==> src/rtl/arb_pkg.sv <==
// ============================================================================
// Module   : arb_pkg
// Summary  : Shared defaults, FSM state type and round-robin search helper.
// Revision : 1.0
// ============================================================================
`default_nettype none

package arb_pkg;

    localparam int ARB_N        = 8;
    localparam int ARB_IDX_W    = 3;
    localparam int ARB_HOLD_MAX = 16;
    localparam int ARB_N_MAX    = 16;

    typedef enum logic [0:0] {
        IDLE  = 1'b0,
        GRANT = 1'b1
    } arb_state_t;

    typedef struct packed {
        logic       found;
        logic [3:0] idx;
    } win_t;

    // Scans n requesters starting at ptr and wrapping modulo n; first set bit wins.
    function automatic win_t next_winner(input logic [ARB_N_MAX-1:0] req,
                                         input logic [3:0]           ptr,
                                         input int                   n);
        win_t       res;
        logic [4:0] k;
        res.found = 1'b0;
        res.idx   = 4'd0;
        for (int i = 0; i < ARB_N_MAX; i++) begin
            k = 5'(ptr) + 5'(i);
            if (int'(k) >= n) begin
                k = k - 5'(n);
            end
            if (i < n && !res.found && req[k[3:0]]) begin
                res.found = 1'b1;
                res.idx   = k[3:0];
            end
        end
        return res;
    endfunction

endpackage

`default_nettype wire

==> src/rtl/arb_onehot_dec.sv <==
// ============================================================================
// Module   : arb_onehot_dec
// Summary  : Binary-index to one-hot decoder with enable; all zero when disabled.
// Revision : 1.0
// ============================================================================
`default_nettype none

module arb_onehot_dec #(
    parameter int N     = 8,
    parameter int IDX_W = 3
) (
    input  logic [IDX_W-1:0] idx,
    input  logic             en,
    output logic [N-1:0]     onehot
);

    for (genvar i = 0; i < N; i++) begin : g_bit
        assign onehot[i] = en && (idx == IDX_W'(i));
    end

endmodule

`default_nettype wire

==> src/rtl/rr_onehot_arbiter.sv <==
// ============================================================================
// Module   : rr_onehot_arbiter
// Summary  : Non-preemptive round-robin arbiter with index and one-hot grant.
//            Optional hold-limit revocation when ARB_TIMEOUT_EN is defined.
// Revision : 1.0
// ============================================================================
`default_nettype none

module rr_onehot_arbiter
    import arb_pkg::*;
#(
    parameter int N        = ARB_N,
    parameter int IDX_W    = ARB_IDX_W,
    parameter int HOLD_MAX = ARB_HOLD_MAX
) (
    input  logic             clk,
    input  logic             rst,
    input  logic [N-1:0]     req,
    output logic [N-1:0]     gnt,
    output logic [IDX_W-1:0] gnt_idx,
    output logic             gnt_valid,
    output logic             timeout
);

    arb_state_t       state;
    arb_state_t       state_nx;
    logic [IDX_W-1:0] ptr;
    logic [IDX_W-1:0] ptr_nx;
    logic [IDX_W-1:0] ptr_inc;
    logic [IDX_W-1:0] idx_nx;
    logic             valid_nx;
    logic             timeout_nx;
    logic             release_evt;
    logic             expire;
    win_t             win_ptr;
    win_t             win_inc;

    assign ptr_inc = (gnt_idx == IDX_W'(N - 1)) ? '0 : gnt_idx + 1'b1;
    assign win_ptr = next_winner(ARB_N_MAX'(req), 4'(ptr), N);
    assign win_inc = next_winner(ARB_N_MAX'(req), 4'(ptr_inc), N);

    // A revoked grant is handled exactly like a voluntary release.
    assign release_evt = (state == GRANT) && (!req[gnt_idx] || expire);

`ifdef ARB_TIMEOUT_EN
    logic [7:0] hold_cnt;
    logic       timeout_q;

    assign expire  = (state == GRANT) && req[gnt_idx] && (hold_cnt == 8'(HOLD_MAX - 1));
    assign timeout = timeout_q;

    always_ff @(posedge clk) begin
        if (rst) begin
            hold_cnt  <= 8'd0;
            timeout_q <= 1'b0;
        end else begin
            timeout_q <= timeout_nx;
            if (state_nx == GRANT && (state == IDLE || release_evt)) begin
                hold_cnt <= 8'd0;
            end else if (state == GRANT) begin
                hold_cnt <= hold_cnt + 8'd1;
            end
        end
    end
`else
    localparam int UNUSED_HOLD_MAX = HOLD_MAX;
    assign expire  = 1'b0;
    assign timeout = 1'b0;
`endif

    always_comb begin
        state_nx   = state;
        idx_nx     = gnt_idx;
        valid_nx   = gnt_valid;
        ptr_nx     = ptr;
        timeout_nx = 1'b0;
        unique case (state)
            IDLE: begin
                if (win_ptr.found) begin
                    state_nx = GRANT;
                    idx_nx   = IDX_W'(win_ptr.idx);
                    valid_nx = 1'b1;
                end
            end
            GRANT: begin
                if (release_evt) begin
                    ptr_nx     = ptr_inc;
                    timeout_nx = expire;
                    if (win_inc.found) begin
                        idx_nx   = IDX_W'(win_inc.idx);
                        valid_nx = 1'b1;
                    end else begin
                        state_nx = IDLE;
                        idx_nx   = '0;
                        valid_nx = 1'b0;
                    end
                end
            end
            default: begin
                state_nx = IDLE;
                idx_nx   = '0;
                valid_nx = 1'b0;
            end
        endcase
    end

    always_ff @(posedge clk) begin
        if (rst) begin
            state     <= IDLE;
            ptr       <= '0;
            gnt_idx   <= '0;
            gnt_valid <= 1'b0;
        end else begin
            state     <= state_nx;
            ptr       <= ptr_nx;
            gnt_idx   <= idx_nx;
            gnt_valid <= valid_nx;
        end
    end

    arb_onehot_dec #(
        .N     (N),
        .IDX_W (IDX_W)
    ) u_dec (
        .idx    (gnt_idx),
        .en     (gnt_valid),
        .onehot (gnt)
    );

endmodule

`default_nettype wire

==> config.mk <==
export PLATFORM = ihp-sg13g2
export DESIGN_NAME = rr_onehot_arbiter
export DESIGN_NICKNAME = d
export VERILOG_FILES = /design/src/rtl/arb_pkg.sv /design/src/rtl/arb_onehot_dec.sv /design/src/rtl/rr_onehot_arbiter.sv
export SDC_FILE = /design/constraint.sdc
export NUM_CORES = 1
export LEC_CHECK = 0
export BUFFER_PORTS_ARGS = -buffer_cell sg13g2_buf_4
export CAP_MARGIN = 20
export CORE_MARGIN = 20
export CORE_UTILIZATION = 35
export DETAILED_ROUTE_END_ITERATION = 10
export PLACE_DENSITY_LB_ADDON = 0.08
export RECOVER_POWER = 50
export SKIP_LAST_GASP = 1
export SYNTH_ARGS = -nofsm -noshare
export SYNTH_HDL_FRONTEND = slang
export SYNTH_SLANG_ARGS = --single-unit
==> constraint.sdc <==
create_clock -name clk -period 1.4 [get_ports clk]
set_input_delay 0.07 -clock clk [delete_from_list [all_inputs] [get_ports clk]]
set_output_delay 0.07 -clock clk [all_outputs]
set_load 0.03 [all_outputs]
# Word-level counts from Yosys, hierarchy flattened
# Cells that the tools add are included.
# classes
reduce_logical,41
n_addsub,31
bitwise_logic,1
n_lt_le_gt_ge,33
eq_ne,9
mux,78
# op_table
op,count
$lt 4x5->1 const B,16
$mux 5,16
$bmux 1 s4,16
$mux 4,16
$ge 4x4->1 const B,14
$sub 4x4->4 const B,14
$add 3x3->4 const B,8
$logic_and 1x1->1,23
$mux 1,22
$add 3x2->4 const B,4
$logic_not 1->1,15
$eq 3x3->1 const B,4
$mux 3,4
$add 3x1->4 const B,2
$ge 3x4->1 const B,2
$sub 3x4->4 const B,2
$eq 3x2->1 const B,2
$pmux 3 s2,1
$lt 3x4->1 const B,1
$pmux 1 s2,2
$reduce_and 2->1,2
$add 3x1->3 const B,1
$bmux 1 s3,1
$eq 3x1->1 const B,1
4 further kinds,4
# totals
elab_cells,197
output_inout_bits,13
ff_bits,8
in_bits,10

# Longest topological paths before layout
# Gate-level depths: netlist (run 1).
# logic_depth
depth_word,31
ltp_mapped,11
ltp_nobuf,9

# Modules after synthesis
# Synthesis (run 1) repeated with hierarchy kept, for this count alone.
# hier_totals
hier_cells,252
hier_area_um2,3387.3
# by_module_without_submodules
module,n_inst,seq_area_each_um2,cells_per_inst,area_per_inst_um2
rr_onehot_arbiter,1,391.9,239,3267.5
arb_onehot_dec,1,0.0,13,119.8

# Worst setup path before layout (run 1)
# Ideal clock, no wire load.
# synth_timing
path_kind,reg-to-reg
from,register gnt_idx[0]
to,register gnt_idx[0]
t_arrival_ns,1.536
required_ns,1.262
setup_ns,0.138
period_less_slack_ns,1.674
n_path_buf,2
path_stages_with_launch,12
path_slack_ns,-0.274
path_cell_list,dfrbpq_1 > buf_8 > buf_8 > mux2_1 > mux4_1 > nor4_2 > a22oi_1 > nand2b_1 > nand3_1 > nand3_1 > nor2b_1 > a221oi_1
# synth_via
elab_chain_cells,31
elab_cells_between_ends,81
cone_classes,add/sub: 16; order compare: 8; eq/ne: 2; mux: 38; reduce/logical: 17
# synth_lines
item,line,rtl
start: declaration,rr_onehot_arbiter.sv:20,"output logic [IDX_W-1:0] gnt_idx,"
start signal: assignment,rr_onehot_arbiter.sv:116,gnt_idx <= idx_nx;
"parallel branches: the longest is 31 deep, another holds $add 3x1->4",--,
# Several ways; the timed one is not identified. The select of a mux whose other input is x is not followed.
# A chain may end at the register's enable or synchronous reset.

# Worst setup path in the final report (run 1)
# layout_timing
from,register ptr[1]
to,register gnt_idx[1]
# layout_via
elab_chain_cells,28
elab_cells_between_ends,73
cone_classes,add/sub: 15; order compare: 8; eq/ne: 1; mux: 34; reduce/logical: 15
# layout_lines
item,line,rtl
start: declaration,rr_onehot_arbiter.sv:27,logic [IDX_W-1:0] ptr;
start signal: assignment,rr_onehot_arbiter.sv:115,ptr <= ptr_nx;
"parallel branches: the longest is 25 deep, another holds $add 3x1->4",--,
$mux 5 (*),arb_pkg.sv:38,if (i < n && !res.found && req[k[3:0]]) begin
$mux 3 / $ne 2x2->1 (equally long branches),--,
$pmux 3 s2 / $reduce_and 2->1 (equally long branches),--,
# Mark *: on every way between the ends. The select of a mux whose other input is x is not followed.

==> out/qor.yml, run 1 <==
irDropWorstVdd_uv: 9850
final_cell_mix: "136 x buf_1, 22 x nor2_1, 22 x mux2_1, 22 x buf_4, 20 x o21ai_1"
diodes: 0
metal4_wirelength_microns: 259
finalHoldViolations: 0
pwr_density_cell_mw_per_mm2: 735
port_buffers: 21
io_pins: 23
ys_seq_area_share_pct: 11.3
status: "complete, but fails checks"
numCtsBuffers: 3
rsz0062_at_grt: "true"
yosys.area.top_type: "mux4_1"
min_from: "rst"
period_needed_ns: 1.66
worst_pin_slew_ns: 0.194
grt_usage_pct: 6.76
cp-startpoint: "ptr[1]"
setup_violations: 6
drv_fanout: 0
fin_crit_sh_pct: 118
hpwl_microns: 7730
critPathArrivalTime_ns: 1.70
chipWidth_microns: 139
rows: 25
dr.pass1.iters: 4
clock-sinks: 8
root_buffer: "buf_4"
netlist_instances: 257
drv_cap: 0
wire_per_inst_microns: 22.2
synth_area_leaders: "mux4_1 17%, mux2_1 12%, dfrbpq_1 11%, nor2_1 5.9%, o21ai_1 5.2%"
syn_area_sq_mm: 0.00346
drc: 0
ys_ff_latch: 8
ys_types: 36
core_sq_mm: 0.00934
cts_hold_buffers: 0
n_fill_cell: 583
vias_per_cell: 5.81
tns_ns: -0.801
clk_latency_ns: 0.17
nWellTaps: 0
ys.flop_type: "dfrbpq_1"
finalWorstSetupSlack_ns: -0.258
r2r_start: "ptr[1]"
syn_to_final_growth_pct: 47.3
synth_top_area_share_pct: 16.5
antenna_left: 0
htree_levels: 1
clkSlewWorstSetupHoldPaths_ns: 0.04
cp-start-kind: "flop"
violations: "negative setup slack"
nets: 445
clk_path_buf_depth: 2
fin_skew_ns: 0.00621
drv_slew: 0
fmax_mhz: 603
postLayoutCoreUtil_pct: 54.5
hp-class: "input pin to flop"
avgSynthCellArea_sq_um: 13.5
drtIter0Drc: 98
finalWirelength_microns: 9620
antenna_found_initial: 0
drive_above_1_share_pct: 19.6
grt_first_pass_wirelength_microns: 15500
yosysWarnings: 1
timing.max_slew.rel_slack_pct: 92.3
gp_congestion: 0.503
die_h_microns: 139
routed-via-count: 2514
timing.critical_path.required_ns: 1.44
start_util_pct: 37.0
leakagePower_uw: 0.291
critPathCaptureType: "flop"
cts_tree: "built"
cp_max_fo: 8
die_area_sq_mm: 0.0194
grt_pass1_vias: 2595
gr-total-overflow: 0
wl_metal2_microns: 4870
crit_type: "flop to flop"
grt_max_degree: 9
metal3RoutedLength_microns: 4490
final_common_cell: "buf_1"
-- timing repair --
action,in CTS,in global routing
resized for setup,20,13
setup buffers,17,3
pin swaps,18,10
setup endpoints to repair,7,9
-- cell usage after synthesis, drive strengths merged (10+ instances only) --
library cell and instances:
inv 16, mux4 15, nand2 17, o21ai 20
nor4 11, nor3 12, mux2 23, nor2 31
a21oi 14, buf 20, nand4 10, nor2b 13
-- critical path, stage by stage (launching register included) --
cell	delay [ns]
dfrbpq_2	0.23
buf_8	0.10
mux2_2	0.19
mux4_1	0.22
nor2_2	0.06
o21ai_1	0.11
buf_2	0.13
nor4_2	0.14
nor4_1	0.08
o21ai_1	0.08
nand4_1	0.13
o21ai_1	0.05
-- cells by family after synthesis --
logic type / Yosys count / synth area share [%]
multiplexers: 38 / 28.6
AO/OA/AOI/OAI: 51 / 15.0
buffers and inverters: 36 / 12.0
AND/OR/NAND/NOR: 119 / 31.4
other: 2 / 0.420
flip-flops: 8 / 11.3
XOR/XNOR: 3 / 1.26
-- layer usage --
metal | GRT usage (%) | vias to the layer above | share of wire [%]
Metal1 | - | 1309 | -
Metal2 | 16.1 | 1141 | 51
Metal3 | 11.5 | 64 | 47
Metal4 | 0 | 0 | 2.7
Metal5 | 0 | - | 0
-- path summary, 6_finish.rpt --
kind,to,slack (ns),cells after the start
worst max-delay path,gnt_idx[1],-0.26,11
worst min-delay path,gnt_valid,0.06,2
worst max register to register,gnt_idx[1],-0.26,11
worst min register to register,gnt_valid,0.33,2
-- registers in the layout, summed over array words and instances, names as in the netlist --
signal / count
gnt_idx: 3
state: 1
ptr: 3
gnt_valid: 1
-- final cells by class --
type	count	area, sq um	share of cell area [%]
repair buffers	186	1740	34.2
inverters	16	90.7	1.78
tie cells	9	65.3	1.28
clock buffers	3	43.5	0.855
multi-input cells	211	2760	54.1
flip-flops and latches	8	397	7.80
-- through the flow --
stage / hold slack, ns / cells / setup slack, ns / cell area, sq um / total power, uW
2_1_floorplan: 0.278 / 264 / -0.194 / 3510 / 2310
3_3_place_gp: 0.231 / 411 / -0.233 / 4730 / 3300
3_5_place_dp: 0.236 / 411 / -0.245 / 4730 / 3300
4_1_cts: 0.0617 / 430 / -0.239 / 5050 / 3690
5_1_grt: 0.0655 / 433 / -0.405 / 5090 / 4020
6_report: 0.0642 / 433 / -0.258 / 5090 / 3750
-- report_power, final --
group / switching (uW) / internal, uW
Combinational: 1450 / 1670
Clock: 61.7 / 78.6
Sequential: 74.4 / 410
Total: 1590 / 2160
Power figures use the tool's default switching activity.
==> run 2, diff against run 1 <==
--- a/config.mk
+++ b/config.mk
@@ -8,5 +8,5 @@
 export BUFFER_PORTS_ARGS = -buffer_cell sg13g2_buf_4
 export CAP_MARGIN = 20
-export CORE_MARGIN = 20
+export CORE_MARGIN = 17
 export CORE_UTILIZATION = 35
 export DETAILED_ROUTE_END_ITERATION = 10
==> constraint.sdc (replaced) <==
create_clock -name clk -period 1.4 [get_ports clk]
set_input_delay 0.07 -clock clk [delete_from_list [all_inputs] [get_ports clk]]
set_output_delay 0.07 -clock clk [all_outputs]
set_load 0.1 [all_outputs]
==> run 2 against run 1 <==
Register-to-register slack worse by 0.03 ns. Non-clock buffer count is 20 lower. Clock power is 13% higher. Via count decreased by 5.8%. First-iteration DRC count is 18% higher. Global-route usage increased by 0.23 points. Critical endpoint is now gnt_idx[0]. Largest cell class unchanged. Combinational power is 4% lower. The flow still finishes with violations (negative setup slack).
==> out/qor.yml, run 2 (same netlist as run 1, synthesis figures left out) <==
worst_pin_slew_ns: 0.423  # +0.229 ns
final_cells: 414  # -4.4%
drv_fanout: 0  # unchanged
timing.critical_path.required_ns: 1.43  # about the same
die_area_sq_mm: 0.0178  # -8.4%
whs_ns: 0.0207  # -0.0435 ns
clock-sinks: 8  # unchanged
io_pins: 23  # unchanged
fmax_mhz: 594  # -1.6%
antenna_left: 0  # unchanged
wire_per_inst_microns: 21.3  # -4.0%
cts_hold_buffers: 0  # unchanged
drv_slew: 0  # unchanged
dr.pass1.iters: 4  # unchanged
period_needed_ns: 1.68  # +0.0263 ns
status: "complete, but fails checks"
drv_cap: 0  # unchanged
fin_crit_sh_pct: 120  # +1.9 points
grt_usage_pct: 6.99  # +0.23 points
crit_type: "flop to flop"
final_cell_mix: "126 x buf_1, 20 x mux2_1, 20 x o21ai_1"
dp_cells: 404  # -1.7%
numCtsBuffers: 3  # unchanged
leakagePower_uw: 0.308  # +5.6%
violations: "negative setup slack"
start_util_pct: 37.0  # unchanged
min_from: "rst"
cp_max_fo: 8  # unchanged
hpwl_microns: 7480  # -3.2%
grt_first_pass_wirelength_microns: 14500  # -6.5%
drtIter0Drc: 116  # +18%
nWellTaps: 0  # unchanged
cts_tree: "built"
setup_violations: 7  # +1
grt_pass1_vias: 2456  # -5.4%
hp-class: "input pin to flop"
top_regs: "gnt_idx: 3 flops, ptr: 3 flops"
pwr_density_cell_mw_per_mm2: 765  # +4.0%
diodes: 0  # unchanged
nets: 425  # -4.5%
chipWidth_microns: 133  # -4.3%
timing.max_slew.rel_slack_pct: 83.1  # -9.1 points
n_fill_cell: 594  # +1.9%
clkSlewWorstSetupHoldPaths_ns: 0.05  # about the same
clk_path_buf_depth: 2  # unchanged
critPathCaptureType: "flop"
clk_latency_ns: 0.18  # about the same
grt_max_degree: 9  # unchanged
finalWorstSetupSlack_ns: -0.284  # -0.0263 ns
rows: 25  # unchanged
r2r_start: "gnt_idx[0]"
final_common_cell: "buf_1"
critPathArrivalTime_ns: 1.71  # about the same
htree_levels: 1  # unchanged
port_buffers: 21  # unchanged
irDropWorstVdd_uv: 5900  # -40%
routed-via-count: 2367  # -5.8%
gp_congestion: 0.497  # -1.3%
finalHoldViolations: 0  # unchanged
root_buffer: "buf_4"
rsz0062_at_grt: "true"
syn_to_final_growth_pct: 38.0
gr-total-overflow: 0  # unchanged
die_h_microns: 133  # -4.3%
antenna_found_initial: 0  # unchanged
vias_per_cell: 5.72  # -1.5%
cp-startpoint: "gnt_idx[0]"
drc: 0  # unchanged
cp-start-kind: "flop"
drive_above_1_share_pct: 17.6  # -2.0 points
finalWirelength_microns: 8830  # -8.2%
fin_skew_ns: 0.00918  # +0.00297 ns
core_sq_mm: 0.00934  # unchanged
[run 2: changes by cell type in the layout (fill, tap and decap cells not counted), sizes merged]
cell,previous run,this run
buf,189,170
[run 2: per-stage QoR]
step	total power, uW	setup WS, ns	instance area, sq um	util, %	TNS, ns
global route	3950	-0.402	4770	51.1	-1.66
CTS	3620	-0.263	4760	50.9	-0.771
finish	3650	-0.284	4770	51.1	-0.837
detailed placement	3410	-0.263	4660	49.9	-0.899
global placement	3420	-0.237	4660	49.9	-0.845
floorplan	2520	-0.338	3550	-	-0.890
[run 2: routing by layer]
layer / routed length, microns / GRT usage (%) / vias up
Metal5: 0 / 0 / -
Metal4: 162 / 0 / 0
Metal3: 4220 / 12.1 / 38
Metal2: 4440 / 16.2 / 1063
Metal1: - / - / 1266
[run 2: worst paths after layout]
path                                   end  slack (ns)  cells past startpoint
worst min-delay path                ptr[2]        0.02                      2
worst max-delay path            gnt_idx[0]       -0.28                     11
worst min register to register   gnt_valid        0.32                      2
worst max register to register  gnt_idx[0]       -0.28                     11
[run 2: critical path, stage by stage, from the launching register on]
cell,delay (ns)
dfrbpq_2,0.24
buf_8,0.11
mux2_1,0.18
mux4_1,0.24
buf_1,0.08
nor3_1,0.10
nand2b_1,0.10
nand3_1,0.08
nand3_1,0.06
nand3_1,0.08
nor2b_1,0.09
a221oi_1,0.16
[run 2: cell type report]
class | instances | area, sq um | share of cell area, %
Sequential cell | 8 | 401 | 8.40
Tie cell | 9 | 65.3 | 1.37
Inverter | 16 | 88.9 | 1.86
Timing Repair Buffer | 166 | 1470 | 30.7
Clock buffer | 4 | 50.8 | 1.06
Multi-Input combinational cell | 211 | 2700 | 56.6
[run 2: where the power goes]
group | internal [uW] | switching (uW) | total (uW)
sequential | 413 | 81.7 | 495
combinational | 1470 | 1530 | 3000
clock | 86.8 | 72.1 | 159
total | 1970 | 1690 | 3650
[run 2: what timing repair did]
| action | in CTS | in global routing |
|---|---|---|
| endpoints found under the setup margin | 7 | 10 |
| resized for setup | 6 | 8 |
| pin swaps | 3 | 6 |
| setup buffers | 4 | 2 |
==> run 3, diff against run 2 <==
BUFFER_PORTS_ARGS = unset   (was -buffer_cell sg13g2_buf_4)
DONT_BUFFER_PORTS = 1   (was unset)
==> run 3 against run 2 <==
The run still ends with negative setup slack unresolved. Total power grew 2.2%. Sequential power about the same. Worst hold slack better by 0.0059 ns. Count of clock-buffer cells in the layout is the same. Critical path type unchanged. Largest cell class unchanged. Largest power group unchanged.
==> out/qor.yml, run 3 (same netlist as run 1, synthesis figures left out) <==
worstRegToRegCells: 10  # -1
min_from: "rst"
clock-sinks: 8  # unchanged
final_common_cell: "buf_1"
fin_skew_ns: 0.00365  # -0.00553 ns
finalWorstSetupSlack_ns: -0.239  # +0.0457 ns
violations: "negative setup slack"
chipWidth_microns: 133  # unchanged
worst_pin_slew_ns: 0.445  # +0.0216 ns
final_cell_mix: "106 x buf_1, 22 x mux2_1, 20 x nor2_1, 20 x o21ai_1, 17 x buf_2"
drv_cap: 0  # unchanged
r2r_start: "gnt_idx[0]"
nets: 401  # -5.6%
status: "complete, but fails checks"
crit_type: "flop to flop"
n_fill_cell: 606  # +2.0%
register_area_sq_um: 399  # -0.45%
grt_first_pass_wirelength_microns: 14600  # +0.85%
cp_max_fo: 6  # -2
wire_per_inst_microns: 23.5  # +10%
die_area_sq_mm: 0.0178  # unchanged
worstHoldPathCells: 2  # unchanged
port_buffers: 0  # -100%
clk_latency_ns: 0.17  # about the same
r2r_slack_ns: -0.24  # +0.05 ns
min_to: "gnt_idx[2]"
timing.max_slew.rel_slack_pct: 82.3  # -0.86 points
power.total_uw: 3730  # +2.2%
drv_slew: 0  # unchanged
postLayoutCoreUtil_pct: 50.3  # -0.76 points
leakagePower_uw: 0.310  # +0.59%
rows: 25  # unchanged
antenna_found_initial: 0  # unchanged
core_sq_mm: 0.00934  # unchanged
finalHoldViolations: 0  # unchanged
diodes: 0  # unchanged
clk_path_buf_depth: 2  # unchanged
syn_to_final_growth_pct: 36.0
finalWirelength_microns: 9150  # +3.7%
gp_congestion: 0.464  # -6.5%
irDropWorstVdd_uv: 9000  # +53%
drv_fanout: 0  # unchanged
grt_max_degree: 14  # +5
pwr_density_cell_mw_per_mm2: 793  # +3.7%
gr-total-overflow: 0  # unchanged
drtIter0Drc: 139  # +20%
root_buffer: "buf_4"
fin_crit_sh_pct: 117  # -3.3 points
period_needed_ns: 1.64  # -0.0457 ns
hp-class: "input pin to flop"
hpwl_microns: 7390  # -1.2%
timing.critical_path.required_ns: 1.44  # about the same
tns_ns: -0.911  # -0.0736 ns
routed-via-count: 2295  # -3.0%
antenna_left: 0  # unchanged
r2r-end: "gnt_idx[1]"
critPathArrivalTime_ns: 1.68  # -0.03 ns
start_util_pct: 37.0  # unchanged
drive_above_1_share_pct: 18.5  # +0.83 points
fmax_mhz: 610  # +2.8%
cp-start-kind: "flop"
setup_violations: 9  # +2
drc: 0  # unchanged
dr.pass1.iters: 4  # unchanged
grt_usage_pct: 7.02  # +0.029 points
io_pins: 23  # unchanged
rsz0062_at_grt: "true"
multi_input_area_sq_mm: 0.00274  # +1.6%
nWellTaps: 0  # unchanged
place_ws_ns: -0.276  # -0.0136 ns
die_h_microns: 133  # unchanged
grt_pass1_vias: 2344  # -4.6%
critPathCaptureType: "flop"
numCtsBuffers: 3  # unchanged
clkSlewWorstSetupHoldPaths_ns: 0.04  # about the same
cts_tree: "built"
htree_levels: 1  # unchanged
top_regs: "gnt_idx: 3 flops, ptr: 3 flops"
vias_per_cell: 5.88  # +2.9%
==> run 3: area by class of cell <==
cell class / instances / area share [%]
Clock buffer: 4 / 1.08
Multi-Input combinational cell: 211 / 58.3
Timing Repair Buffer: 142 / 28.8
Tie cell: 9 / 1.39
Sequential cell: 8 / 8.49
Inverter: 16 / 1.93
==> run 3: power by group <==
group	switching (uW)	internal (uW)
Sequential	79.8	412
Combinational	1550	1550
Clock	58.4	86.5
Total	1690	2050
==> run 3: repair_timing <==
| action | in CTS | in global routing |
|---|---|---|
| setup buffers | 6 | 1 |
| gates resized for setup | 12 | 19 |
| setup endpoints to repair | 9 | 10 |
| hold buffers | 1 | 0 |
| hold endpoints to repair | 6 | 0 |
| pin swaps | 5 | 11 |
==> run 3: through the flow <==
stage / hold slack [ns] / cells / area, sq um
after floorplan: 0.278 / 264 / 3550
after global placement: 0.131 / 378 / 4420
after detailed placement: 0.132 / 378 / 4420
after CTS: 0.0224 / 389 / 4580
after global routing: 0.0311 / 390 / 4700
final: 0.0266 / 390 / 4700
==> run 3: critical path, cell delays in order, from the launching register on <==
cell      delay, ns
dfrbpq_2       0.23
buf_8          0.10
mux2_1         0.19
buf_1          0.09
mux4_1         0.25
nor2_1         0.16
buf_1          0.12
nand4_1        0.12
nand4_1        0.09
nand4_1        0.12
o21ai_1        0.05
==> run 3: worst max-delay path by stage <==
stage	to	slack (ns)	start	cells after the start
6_report	gnt_idx[1]	-0.24	gnt_idx[0]	10
5_1_grt	gnt_idx[1]	-0.39	ptr[1]	11
4_1_cts	gnt_idx[1]	-0.23	ptr[1]	11
3_5_place_dp	gnt_idx[1]	-0.28	ptr[1]	11
3_3_place_gp	gnt_idx[0]	-0.25	gnt_idx[0]	10
2_1_floorplan	gnt_idx[0]	-0.34	gnt_idx[0]	10
==> run 3: routing by layer <==
layer	vias to the layer above	routed length [microns]	GRT usage, %
Metal5	-	0	0
Metal4	0	218	0
Metal3	30	4290	11.6
Metal2	1036	4650	17.0
Metal1	1229	-	-
